`config.mk`:
```
export PLATFORM = asap7
export DESIGN_NAME = ides4_ddr_flat
export DESIGN_NICKNAME = d
export VERILOG_FILES = /design/src/rtl/ides4_ddr_if.sv /design/src/rtl/ides_negcap.sv /design/src/rtl/ides4_ddr.sv /design/src/flat_wrapper.sv
export SDC_FILE = /design/constraint.sdc
export NUM_CORES = 1
export LEC_CHECK = 0
export BUFFER_PORTS_ARGS = -buffer_cell BUFx2_ASAP7_75t_R
export CAP_MARGIN = 5
export CORE_AREA = 0.5 0.5 4.6 4.8
export CORNER = BC
export CTS_CLUSTER_DIAMETER = 20
export DETAILED_ROUTE_END_ITERATION = 8
export DIE_AREA = 0 0 5.1 5.3
export GPL_TIMING_DRIVEN = 0
export PLACE_DENSITY = 0.67
export SYNTH_ARGS = -nofsm -noshare
export SYNTH_HDL_FRONTEND = slang
export SYNTH_SLANG_ARGS = --single-unit
```
`constraint.sdc`:
```
# times in ps, capacitances in fF
create_clock -name CLK -period 150 [get_ports CLK]
set_input_delay 15 -clock CLK [delete_from_list [all_inputs] [get_ports CLK]]
set_output_delay 15 -clock CLK [all_outputs]
set_load 1 [all_outputs]
```
`src/rtl/ides4_ddr_if.sv`:
```
// Data-side signals of the 1:4 DDR input deserializer.
// The serial source drives D/CALIB; the fabric consumes the parallel word and its strobe.
interface ides4_ddr_if;
    logic       D;
    logic       CALIB;
    logic [3:0] Q;
    logic       Q_VALID;

    modport master (
        output D,
        output CALIB,
        input  Q,
        input  Q_VALID
    );

    modport slave (
        input  D,
        input  CALIB,
        output Q,
        output Q_VALID
    );
endinterface

```
`src/rtl/ides_negcap.sv`:
```
// One-bit falling-edge capture flop with asynchronous active-low clear.
// It provides the earlier bit of each DDR pair.
module ides_negcap (
    input  logic CLK,
    input  logic CLEARN,
    input  logic D,
    output logic Q
);
    always_ff @(negedge CLK or negedge CLEARN) begin
        if (!CLEARN) begin
            Q <= 1'b0;
        end else begin
            Q <= D;
        end
    end
endmodule

```
`src/rtl/ides4_ddr.sv`:
```
// 1:4 DDR input deserializer: two bits per CLK cycle, one 4-bit word every two cycles.
// CALIB rising edges slip the word boundary one bit later.
module ides4_ddr #(
    parameter bit LSB_FIRST = 1'b1
) (
    input  logic        CLK,
    input  logic        CLEARN,
    ides4_ddr_if.slave  bus
);
    localparam int WIN0_HI = 5;
    localparam int WIN1_HI = 4;

    logic       dn;
    // Only sr[5:3] is ever read again; older history never reaches either window.
    logic [5:3] sr_reg;
    logic [5:1] sr_next;
    logic       ph_reg, ph_next;
    logic       sel_reg, sel_next;
    logic       calib_q_reg;
    logic       calib_rise;
    logic       emit;
    logic [3:0] win;
    logic [3:0] word;
    logic [3:0] q_reg;
    logic       q_valid_reg;

    ides_negcap u_negcap (
        .CLK    (CLK),
        .CLEARN (CLEARN),
        .D      (bus.D),
        .Q      (dn)
    );

    assign sr_next    = {bus.D, dn, sr_reg[5:3]};
    assign calib_rise = bus.CALIB & ~calib_q_reg;

    always_comb begin
        sel_next = sel_reg;
        ph_next  = ~ph_reg;
        emit     = ph_reg;
        if (calib_rise) begin
            if (!sel_reg) begin
                // Widening slip: hold the phase so the next word waits one extra cycle.
                sel_next = 1'b1;
                ph_next  = ph_reg;
                emit     = 1'b0;
            end else begin
                sel_next = 1'b0;
            end
        end
    end

    // The window follows the post-slip selection so a 1->0 slip can emit on the same edge.
    assign win = sel_next ? sr_next[WIN1_HI -: 4] : sr_next[WIN0_HI -: 4];

    generate
        for (genvar gi = 0; gi < 4; gi++) begin : g_order
            assign word[gi] = LSB_FIRST ? win[gi] : win[3 - gi];
        end
    endgenerate

    always_ff @(posedge CLK or negedge CLEARN) begin
        if (!CLEARN) begin
            sr_reg      <= '0;
            ph_reg      <= 1'b0;
            sel_reg     <= 1'b0;
            calib_q_reg <= 1'b0;
            q_reg       <= 4'b0000;
            q_valid_reg <= 1'b0;
        end else begin
            sr_reg      <= sr_next[5:3];
            ph_reg      <= ph_next;
            sel_reg     <= sel_next;
            calib_q_reg <= bus.CALIB;
            q_valid_reg <= emit;
            if (emit) begin
                q_reg <= word;
            end
        end
    end

    assign bus.Q       = q_reg;
    assign bus.Q_VALID = q_valid_reg;
endmodule

```
`src/flat_wrapper.sv`:
```
// flat-port wrapper written by rule: the top's interface ports become plain ports
module ides4_ddr_flat 
#(
    parameter bit LSB_FIRST = 1'b1
)
  (CLK, CLEARN, bus_D, bus_CALIB, bus_Q, bus_Q_VALID);
  ides4_ddr_if bus_i ();
  input  logic CLK;
  input  logic CLEARN;
  input wire logic [$bits(bus_i.D)-1:0] bus_D;
  input wire logic [$bits(bus_i.CALIB)-1:0] bus_CALIB;
  output wire logic [$bits(bus_i.Q)-1:0] bus_Q;
  output wire logic [$bits(bus_i.Q_VALID)-1:0] bus_Q_VALID;
  assign bus_i.D = bus_D;
  assign bus_i.CALIB = bus_CALIB;
  assign bus_Q = bus_i.Q;
  assign bus_Q_VALID = bus_i.Q_VALID;
  ides4_ddr #(.LSB_FIRST(LSB_FIRST)) u_core (.CLK(CLK), .CLEARN(CLEARN), .bus(bus_i));
endmodule
```
==> implementation parameters, run 1 <==
Parameter                              Value

Outcome
  Status    finished, violations left
  Violations in the final reports    negative setup slack

Timing
  Final count of hold timing violations    0
  Setup repair after global routing missed its margin    true
  Post-route worst hold slack    9.40 ps
  Transition time at the pin with the least slew margin    38.3 ps
  Final setup viols    3
  Count of pins over their slew limit    0
  Fin worst setup slack    -29.9 ps
  Layout Skew    7.58 ps
  Slew margin rel.    88.0%

Floorplanning
  Initial core utilization    45.2%
  Floorplan die area    27.0 sq um
  Die Y-Extent    5.30 microns
  Number of placement rows    15
  Area of the core    16.4 sq um
  Die X-Extent    5.10 microns
  # IOs    9

Setup path
  Required time of the critical path    167 ps
  Nature of the critical path endpoint    flop
  Critical Path AT    197 ps
  Type of element launching the critical path    flop
  FF-to-FF setup slack    -30 ps
  Critical path fanouts, max    2
  Critical setup path kind    flop to flop

Synthesis
  Yosys warning count    1
  Mean Syn Cell Area    0.186 sq um
  Count of different cell masters after synthesis    10
  Number of cells produced by synthesis    40
  Number of synthesized register bits    12
  Cell Area, Synth    7.42 sq um
  Sequential area share after synthesis    61.3%

Global routing
  Total gr overflow    0
  Via count of the first global-routing pass    422
  Maximum number of pins on one net before global-route repair    12
  Wire length of the first global-routing pass    176 microns
  Total track usage    5.58%

Clock tree
  Total number of H-tree levels    1
  Number of CTS-inserted buffers    3
  Worst skew pair latency    36 ps
  Clock-pin slew on the worst setup and hold paths    17 ps
  Clock tree root buffer cell    BUFx2
  CTS sink cnt    12
  Post-cts sizing count    0
  Clock tree buffer depth    2
  CTS tree    done

Drt
  Count of vias placed by the detailed router    446
  Violation count after the first detailed-routing iteration    0
  Total wire length after detailed routing    100 microns
  Amount of wire on M3 after detailed routing    51 microns
  Mean routed wirelength per cell    1.00 microns
  M2 routed wirelength after detailed routing    38 microns
  Post-DR vias/cell    4.46
  Post-DRT Antenna Nets    0
  DR DRC count    0
  First-pass DRT Iterations    1
  Detail Route M4 WL    10 microns

Layout
  Commonest non-fill, non-tap cells in the layout    18 x BUFx2, 12 x DFFASRHQNx1, 12 x TIEHIx1
  Nets@finish    75
  Layout-stage area growth over the synthesis result    37.3%
  Flip-flop count of the largest register, all copies and words added    4
  Number of diodes added for antenna fixing    0
  Leading cell type in the layout, fill and taps excluded    BUFx2
  # fillers    87
  Fraction of final layout cells sized beyond drive strength 1    40.0%

Worst hold path
  Tightest Hold Check Type    primary input to asynchronous set/reset pin

Run
  Max_cap viols    0

Power and ir drop
  Maximum VDD drop    10800 uV
  Leak    3.55 nW
  Power per cell area    45700 nW/um^2

Placed design
  HPWL Detailed    72.1 microns
  # port buffers    8
  Routability congestion estimate from global placement    0.477
  Worst-case setup slack after placement    -26.5 ps
-- worst max-delay path, stage by stage (launching register included) --
cell and delay (ps):
DFFASRHQNx1 41, INVx2 8, AO32x1 19, AO31x2 18
-- layout make-up --
class	instances	area, sq um	area share [%]
Clock buffer	4	0.292	2.86
Clock inverter	1	0.0437	0.429
Inverter	12	0.554	5.44
Multi-Input combinational cell	14	2.25	22.0
Sequential cell	12	4.55	44.6
Tap cell	30	0.875	8.58
Tie cell	12	0.525	5.15
Timing Repair Buffer	15	1.11	10.9
-- logic make-up after synthesis --
| logic type | synth area share (%) |
|---|---|
| and+or+nand+nor | 2.36 |
| xor gates and xnor gates | 4.32 |
| DFF | 61.3 |
| other | 0.589 |
| buffers and inverters | 7.86 |
| AOI/OAI and AO/OA | 23.6 |
-- what timing repair did --
action                                 4_1_cts  5_1_grt
endpoints found under the hold margin       14        0
hold buffers                                 6        0
pin swaps                                    1        0
setup buffers                                1        0
setup endpoints to repair                    2        3
-- worst paths after layout --
path | from | cells past startpoint | to
worst min-delay path | CLEARN | 3 | u_core.bus.Q_VALID
worst max register to register | u_core.u_negcap.Q | 3 | u_core.bus.Q[3]
worst min register to register | u_core.sr_reg[5] | 1 | u_core.sr_reg[3]
worst max-delay path | u_core.u_negcap.Q | 3 | u_core.bus.Q[3]
min in group CLK | bus_D | 3 | u_core.bus.Q[3]
max in group asynchronous | CLEARN | 2 | u_core.u_negcap.Q
-- synthesized netlist by cell type (all sizes together) --
| master | count | area share (%) |
|---|---|---|
| TIEHI | 1 | 0.59 |
| AND3 | 1 | 1.2 |
| AO32 | 4 | 6.3 |
| DFFASRHQN | 12 | 61 |
| XNOR2 | 2 | 4.3 |
| AO31 | 5 | 16 |
| AOI21 | 1 | 1.6 |
| NAND2 | 1 | 1.2 |
| INV | 13 | 7.9 |
-- metrics by stage --
step / cells / power (mW) / area, sq um / utilization (%) / TNS (ps)
after CTS: 100 / 0.470 / 10.2 / 62.1 / -56.0
after detailed placement: 89 / 0.392 / 9.37 / 57.2 / -31.2
after global placement: 89 / 0.389 / 9.37 / 57.2 / -30.8
final: 100 / 0.466 / 10.2 / 62.1 / -56.8
after floorplan: 51 / 0.346 / 7.92 / - / -27.8
after global routing: 100 / 0.482 / 10.2 / 62.1 / -63.5
-- routing by layer --
layer	GRT usage [%]	vias to the layer above	part of all wire, %
M2	13.1	245	38
M5	2.00	0	1.0
M7	0	-	0
M1	-	177	-
M3	10.6	20	51
M4	1.95	4	10
M6	0	0	0
-- report_power, final --
group / internal (mW) / leakage, nW / switching, mW
logic: 0.103 / 1.95 / 0.0956
registers: 0.167 / 1.41 / 0.0222
clock network: 0.0369 / 0.190 / 0.0415
total: 0.306 / 3.55 / 0.159
No activity file was read; power rests on OpenSTA's default activity.
==> run 2: changes to the inputs <==
Settings changed: SETUP_SLACK_MARGIN set to 15.0.
==> run 2 against run 1 <==
The flow still finishes with violations (negative setup slack). Worst hold slack got worse by 0.51 ps. Global-route usage unchanged. Critical path type unchanged. Combinational power about the same. Sequential share of layout area decreased by 0.38 points. Critical endpoint unchanged. Via count is 0.67% lower. Register-to-register slack is essentially flat. Final cell count up 1.0%. Wire length up 2.0%. Critical path depth did not move. Clock skew hardly changed.
==> implementation parameters, run 2 (same netlist as run 1, synthesis figures left out) <==
Parameter                              Value

Global routing
  Routing usage on M2    13.1% (unchanged)
  M4 capacity usage during global routing    1.95% (unchanged)
  Maximum number of pins on one net before global-route repair    12 (unchanged)
  Global-route track usage on M3    10.6% (unchanged)
  Via count of the first global-routing pass    422 (unchanged)
  Total gr overflow    0 (unchanged)
  Total track usage    5.58% (unchanged)
  Most crowded layer after global routing    M2
  Wire length of the first global-routing pass    176 microns (unchanged)

Power and ir drop
  Total chip power    0.466 mW (+0.10%)
  Maximum VDD drop    10800 uV (about the same)
  Power per cell area    45400 nW/um^2 (-0.75%)
  Leak    3.62 nW (+1.9%)

Placed design
  Placed cell areas    9.37 sq um (unchanged)
  HPWL Detailed    72.1 microns (unchanged)
  # port buffers    8 (unchanged)
  Routability congestion estimate from global placement    0.477 (unchanged)
  Cell total after placement    89 (unchanged)

Layout
  Cell Count, Final, Fillers Out    101 (+1.0%)
  Commonest non-fill, non-tap cells in the layout    18 x BUFx2, 12 x DFFASRHQNx1, 12 x TIEHIx1
  Flip-flop count of the largest register, all copies and words added    4 (unchanged)
  Nets@finish    76 (+1.3%)
  Area of all placed cells without fillers    10.3 sq um (+0.86%)
  Leading cell type in the layout, fill and taps excluded    BUFx2
  Fraction of final layout cells sized beyond drive strength 1    40.8% (+0.85 points)
  Layout-stage area growth over the synthesis result    38.5%
  Number of diodes added for antenna fixing    0 (unchanged)

Timing
  Count of pins over their slew limit    0 (unchanged)
  Final count of hold timing violations    0 (unchanged)
  Final setup viols    3 (unchanged)
  Setup repair after global routing missed its margin    true
  Slew margin rel.    88.2% (+0.21 points)
  Layout Skew    7.62 ps (+0.0359 ps)
  Transition time at the pin with the least slew margin    37.6 ps (-0.668 ps)
  Fin worst setup slack    -29.7 ps (+0.218 ps)

Run
  Max_cap viols    0 (unchanged)

Clock tree
  Worst skew pair latency    36 ps (about the same)
  Total number of H-tree levels    1 (unchanged)
  Number of CTS-inserted buffers    3 (unchanged)
  CTS tree    done
  Clock tree root buffer cell    BUFx2
  Clock-pin slew on the worst setup and hold paths    17 ps (about the same)
  Post-cts sizing count    0 (unchanged)
  CTS sink cnt    12 (unchanged)
  Clock tree buffer depth    2 (unchanged)

Floorplanning
  Floorplan die area    27.0 sq um (unchanged)
  Number of placement rows    15 (unchanged)
  Area of the core    16.4 sq um (unchanged)
  Initial core utilization    45.2% (unchanged)
  Die X-Extent    5.10 microns (unchanged)
  # IOs    9 (unchanged)
  Die Y-Extent    5.30 microns (unchanged)

Setup path
  Slowest cell on the critical path    DFFASRHQNx1
  Worst Setup EP    u_core.bus.Q[3]
  FF-to-FF setup slack    -30 ps (about the same)
  Critical path fanouts, max    2 (unchanged)
  Type of element launching the critical path    flop
  Required time of the critical path    167 ps (about the same)
  Nature of the critical path endpoint    flop
  Reg-to-reg endpoint    u_core.bus.Q[3]
  Largest incremental delay on the critical path    41 ps (about the same)
  Number of cells traversed by the worst register-to-register path    3 (unchanged)
  Worst reg2reg path startpoint    u_core.u_negcap.Q
  Critical Path AT    197 ps (about the same)
  Crit-path cells    INVx2 > AO32x1 > AO31x2
  Critical setup path kind    flop to flop
  Crit. Startpoint    u_core.u_negcap.Q

Outcome
  Violations in the final reports    negative setup slack
  Status    finished, violations left

Drt
  Violation count after the first detailed-routing iteration    0 (unchanged)
  Post-DRT Antenna Nets    0 (unchanged)
  Mean routed wirelength per cell    1.01 microns (+0.99%)
  First-pass DRT Iterations    1 (unchanged)
  Post-DR vias/cell    4.39 (-1.7%)
  Count of vias placed by the detailed router    443 (-0.67%)
  DR DRC count    0 (unchanged)
  Total wire length after detailed routing    102 microns (+2.0%)

Worst hold path
  Tightest Hold Check Type    primary input to asynchronous set/reset pin
-- run 2: timing repair --
action,in CTS,in global routing
cloned,0,0
hold endpoints to repair,14,0
endpoints found under the setup margin,3,5
pin swaps,1,3
hold buffers,6,0
setup buffers,1,1
-- run 2: through the flow --
stage          worst slack, ps  utilization, %  setup TNS [ps]  hold WS, ps
3_3_place_gp             -26.4            57.2           -30.8         19.2
4_1_cts                  -29.8            62.1           -56.0         9.48
5_1_grt                  -31.9            62.7           -63.5         10.2
2_1_floorplan            -24.4               -           -27.8        -1.90
6_report                 -29.7            62.7           -56.6         8.89
3_5_place_dp             -26.5            57.2           -31.2         19.5
-- run 2: final cells by class --
class                      instances  area [sq um]
sequential                        12          4.55
inverter                          12         0.554
tap                               30         0.875
clock buffer                       4         0.292
tie                               12         0.525
multi-input combinational         14          2.25
timing repair buffer              16          1.20
fill                              88          6.12
clock inverter                     1        0.0437
-- run 2: worst max-delay path, delay by kind of cell (launching register included) --
family | cells | cell delay, ps
compound gates | 2 | 37
buf+inv | 1 | 8
flops | 1 | 41
-- run 2: power breakdown --
group,switching [mW],leakage [nW],internal [mW]
clock network,0.0416,0.190,0.0369
registers,0.0221,1.41,0.167
logic,0.0958,2.02,0.103
-- run 2: worst min path at each step --
stage | from | endpoint | depth (start not counted)
floorplan | CLEARN | u_core.bus.Q[0] | 0
global placement | bus_D | u_core.sr_reg[5] | 1
detailed placement | bus_D | u_core.sr_reg[5] | 1
CTS | CLEARN | u_core.bus.Q[1] | 3
global route | CLEARN | u_core.bus.Q_VALID | 3
finish | CLEARN | u_core.bus.Q_VALID | 3
-- run 2: metal layers --
| metal | share of wire [%] | vias to the layer above | wire [microns] |
|---|---|---|---|
| M1 | - | 179 | - |
| M2 | 38 | 242 | 39 |
| M3 | 50 | 18 | 51 |
| M4 | 9.8 | 4 | 10 |
| M5 | 0.98 | 0 | 1 |
| M6 | 0 | 0 | 0 |
| M7 | 0 | - | 0 |
==> run 3: changes to the inputs <==
Settings changed: CELL_PAD_IN_SITES_DETAIL_PLACEMENT set to 2, CELL_PAD_IN_SITES_GLOBAL_PLACEMENT set to 2, CORE_AREA 0.5 0.5 4.6 4.8 to unset, CORE_MARGIN set to 0.5, CORE_UTILIZATION set to 38, DIE_AREA 0 0 5.1 5.3 to unset, PLACE_DENSITY 0.67 to 0.77.
==> run 3 against run 2 <==
The run still ends with negative setup slack unresolved. Clock skew grew 0.12 ps. Final cell count is the same. First-iteration DRC count grew 1. Clock power shrank 0.5%. Register-to-register slack lost 3 ps. Sequential share of layout area grew 0.44 points. Combinational power is essentially flat. Critical endpoint unchanged.
==> implementation parameters, run 3 (same netlist as run 1, synthesis figures left out) <==
Parameter                              Value

Drt
  Count of vias placed by the detailed router    456 (+2.9%)
  Post-DR vias/cell    4.51 (+2.9%)
  Detail Route M4 WL    8 microns (-20%)
  Total wire length after detailed routing    124 microns (+22%)
  DR DRC count    0 (unchanged)
  Mean routed wirelength per cell    1.23 microns (+22%)
  Violation count after the first detailed-routing iteration    1 (+1)
  Amount of wire on M3 after detailed routing    71 microns (+39%)
  M2 routed wirelength after detailed routing    41 microns (+5.1%)
  First-pass DRT Iterations    2 (+1)
  Post-DRT Antenna Nets    0 (unchanged)

Outcome
  Violations in the final reports    negative setup slack
  Status    finished, violations left

Placed design
  Placed cell areas    9.43 sq um (+0.62%)
  Routability congestion estimate from global placement    0.482 (+1.1%)
  Worst-case setup slack after placement    -27.8 ps (-1.26 ps)
  HPWL Detailed    93.8 microns (+30%)
  # port buffers    8 (unchanged)

Setup path
  Critical path fanouts, max    2 (unchanged)
  Type of element launching the critical path    flop
  Critical Path AT    199 ps (+2 ps)
  Required time of the critical path    167 ps (about the same)
  Slowest cell on the critical path    DFFASRHQNx1
  Largest incremental delay on the critical path    42 ps (about the same)
  CP top delay family    flip-flops
  Number of buffer and inverter stages on the critical path    1 (unchanged)
  Crit-path cells    INVx2 > AO32x1 > AO31x2
  Critical setup path kind    flop to flop
  Nature of the critical path endpoint    flop

Timing
  Layout Skew    7.74 ps (+0.117 ps)
  Fin worst setup slack    -32.2 ps (-2.54 ps)
  Slew margin rel.    87.3% (-0.97 points)
  Setup repair after global routing missed its margin    true
  Count of pins over their slew limit    0 (unchanged)
  Total Neg Setup Slack    -62.4 ps (-5.82 ps)
  Final setup viols    3 (unchanged)
  Transition time at the pin with the least slew margin    40.8 ps (+3.11 ps)
  Final count of hold timing violations    0 (unchanged)

Layout
  Nets@finish    74 (-2.6%)
  Number of diodes added for antenna fixing    0 (unchanged)
  Layout-stage area growth over the synthesis result    37.1%
  Share of the core filled with cells in the final layout    53.9% (-8.8 points)
  Area of all placed cells without fillers    10.2 sq um (-0.99%)
  Fraction of final layout cells sized beyond drive strength 1    39.1% (-1.7 points)
  Flip-flop count of the largest register, all copies and words added    4 (unchanged)
  Leading cell type in the layout, fill and taps excluded    BUFx2
  Commonest non-fill, non-tap cells in the layout    17 x BUFx2, 12 x DFFASRHQNx1, 12 x TIEHIx1

Floorplanning
  Floorplan die area    29.4 sq um (+8.6%)
  Die Y-Extent    5.42 microns (+2.2%)
  # IOs    9 (unchanged)
  Die X-Extent    5.42 microns (+6.3%)
  Initial core utilization    39.3% (-6.0 points)
  Area of the core    18.9 sq um (+15%)
  Number of placement rows    16 (+1)

Clock tree
  CTS sink cnt    12 (unchanged)
  Total number of H-tree levels    1 (unchanged)
  Worst skew pair latency    37 ps (about the same)
  CTS tree    done
  Clock tree root buffer cell    BUFx2
  Number of CTS-inserted buffers    3 (unchanged)
  Clock tree buffer depth    2 (unchanged)
  Clock-pin slew on the worst setup and hold paths    17 ps (about the same)

Global routing
  Maximum number of pins on one net before global-route repair    12 (unchanged)
  Total gr overflow    0 (unchanged)
  Wire length of the first global-routing pass    214 microns (+22%)
  Via count of the first global-routing pass    492 (+17%)
  Total track usage    6.33% (+0.75 points)

Run
  Max_cap viols    0 (unchanged)

Worst hold path
  Tightest Hold Check Type    primary input to flop

Power and ir drop
  Total chip power    0.468 mW (+0.35%)
  Leak    3.51 nW (-3.0%)
  Maximum VDD drop    9420 uV (-13%)
  Power per cell area    46000 nW/um^2 (+1.4%)
[run 3: cell count changes in the layout (fill, tap and decap cells not counted)]
cell,previous run,this run
BUFx2,18,17
BUFx3,2,1
[run 3: worst paths after layout]
check | endpoint | cells past startpoint | startpoint | slack [ps]
setup reg to reg | u_core.bus.Q[3] | 3 | u_core.u_negcap.Q | -32
hold / removal | u_core.calib_q_reg | 2 | bus_CALIB | 1
hold reg to reg | u_core.sr_reg[3] | 1 | u_core.sr_reg[5] | 36
min in group asynchronous | u_core.bus.Q[0] | 3 | CLEARN | 9
max in group asynchronous | u_core.u_negcap.Q | 2 | CLEARN | 81
setup / recovery | u_core.bus.Q[3] | 3 | u_core.u_negcap.Q | -32
[run 3: worst register-to-register path, stage delays in order, from the launching register on]
cell and delay (ps):
DFFASRHQNx1 42, INVx2 8, AO32x1 20, AO31x2 19
[run 3: final cells by class]
cell class / instances / area [sq um]
Fill cell: 122 / 8.72
Sequential cell: 12 / 4.55
Multi-Input combinational cell: 14 / 2.25
Timing Repair Buffer: 14 / 1.04
Tap cell: 32 / 0.933
Inverter: 12 / 0.554
Tie cell: 12 / 0.525
Clock buffer: 4 / 0.292
Clock inverter: 1 / 0.0437
[run 3: report_power, final]
group | total [mW] | internal (mW) | switching [mW]
clock | 0.0781 | 0.0368 | 0.0412
combinational | 0.201 | 0.102 | 0.0985
sequential | 0.189 | 0.167 | 0.0223
[run 3: timing repair]
| action | in CTS | in global routing |
|---|---|---|
| setup buffers | 1 | 0 |
| hold endpoints to repair | 14 | 0 |
| pin swaps | 1 | 3 |
| hold buffers | 5 | 0 |
| gates resized for setup | 0 | 0 |
| setup endpoints to repair | 4 | 5 |
[run 3: metrics by stage]
stage	instances	hold slack (ps)
2_1_floorplan	51	-1.90
3_3_place_gp	91	19.2
3_5_place_dp	91	19.5
4_1_cts	101	0.581
5_1_grt	101	0.491
6_report	101	1.50
[run 3: routing by layer]
metal	up-vias	GRT usage (%)	part of all wire, %
M3	17	14.8	57
M2	256	11.1	33
M7	-	0	0
M1	175	-	-
M6	0	0	0
M5	0	2.50	2.4
M4	8	2.26	6.5
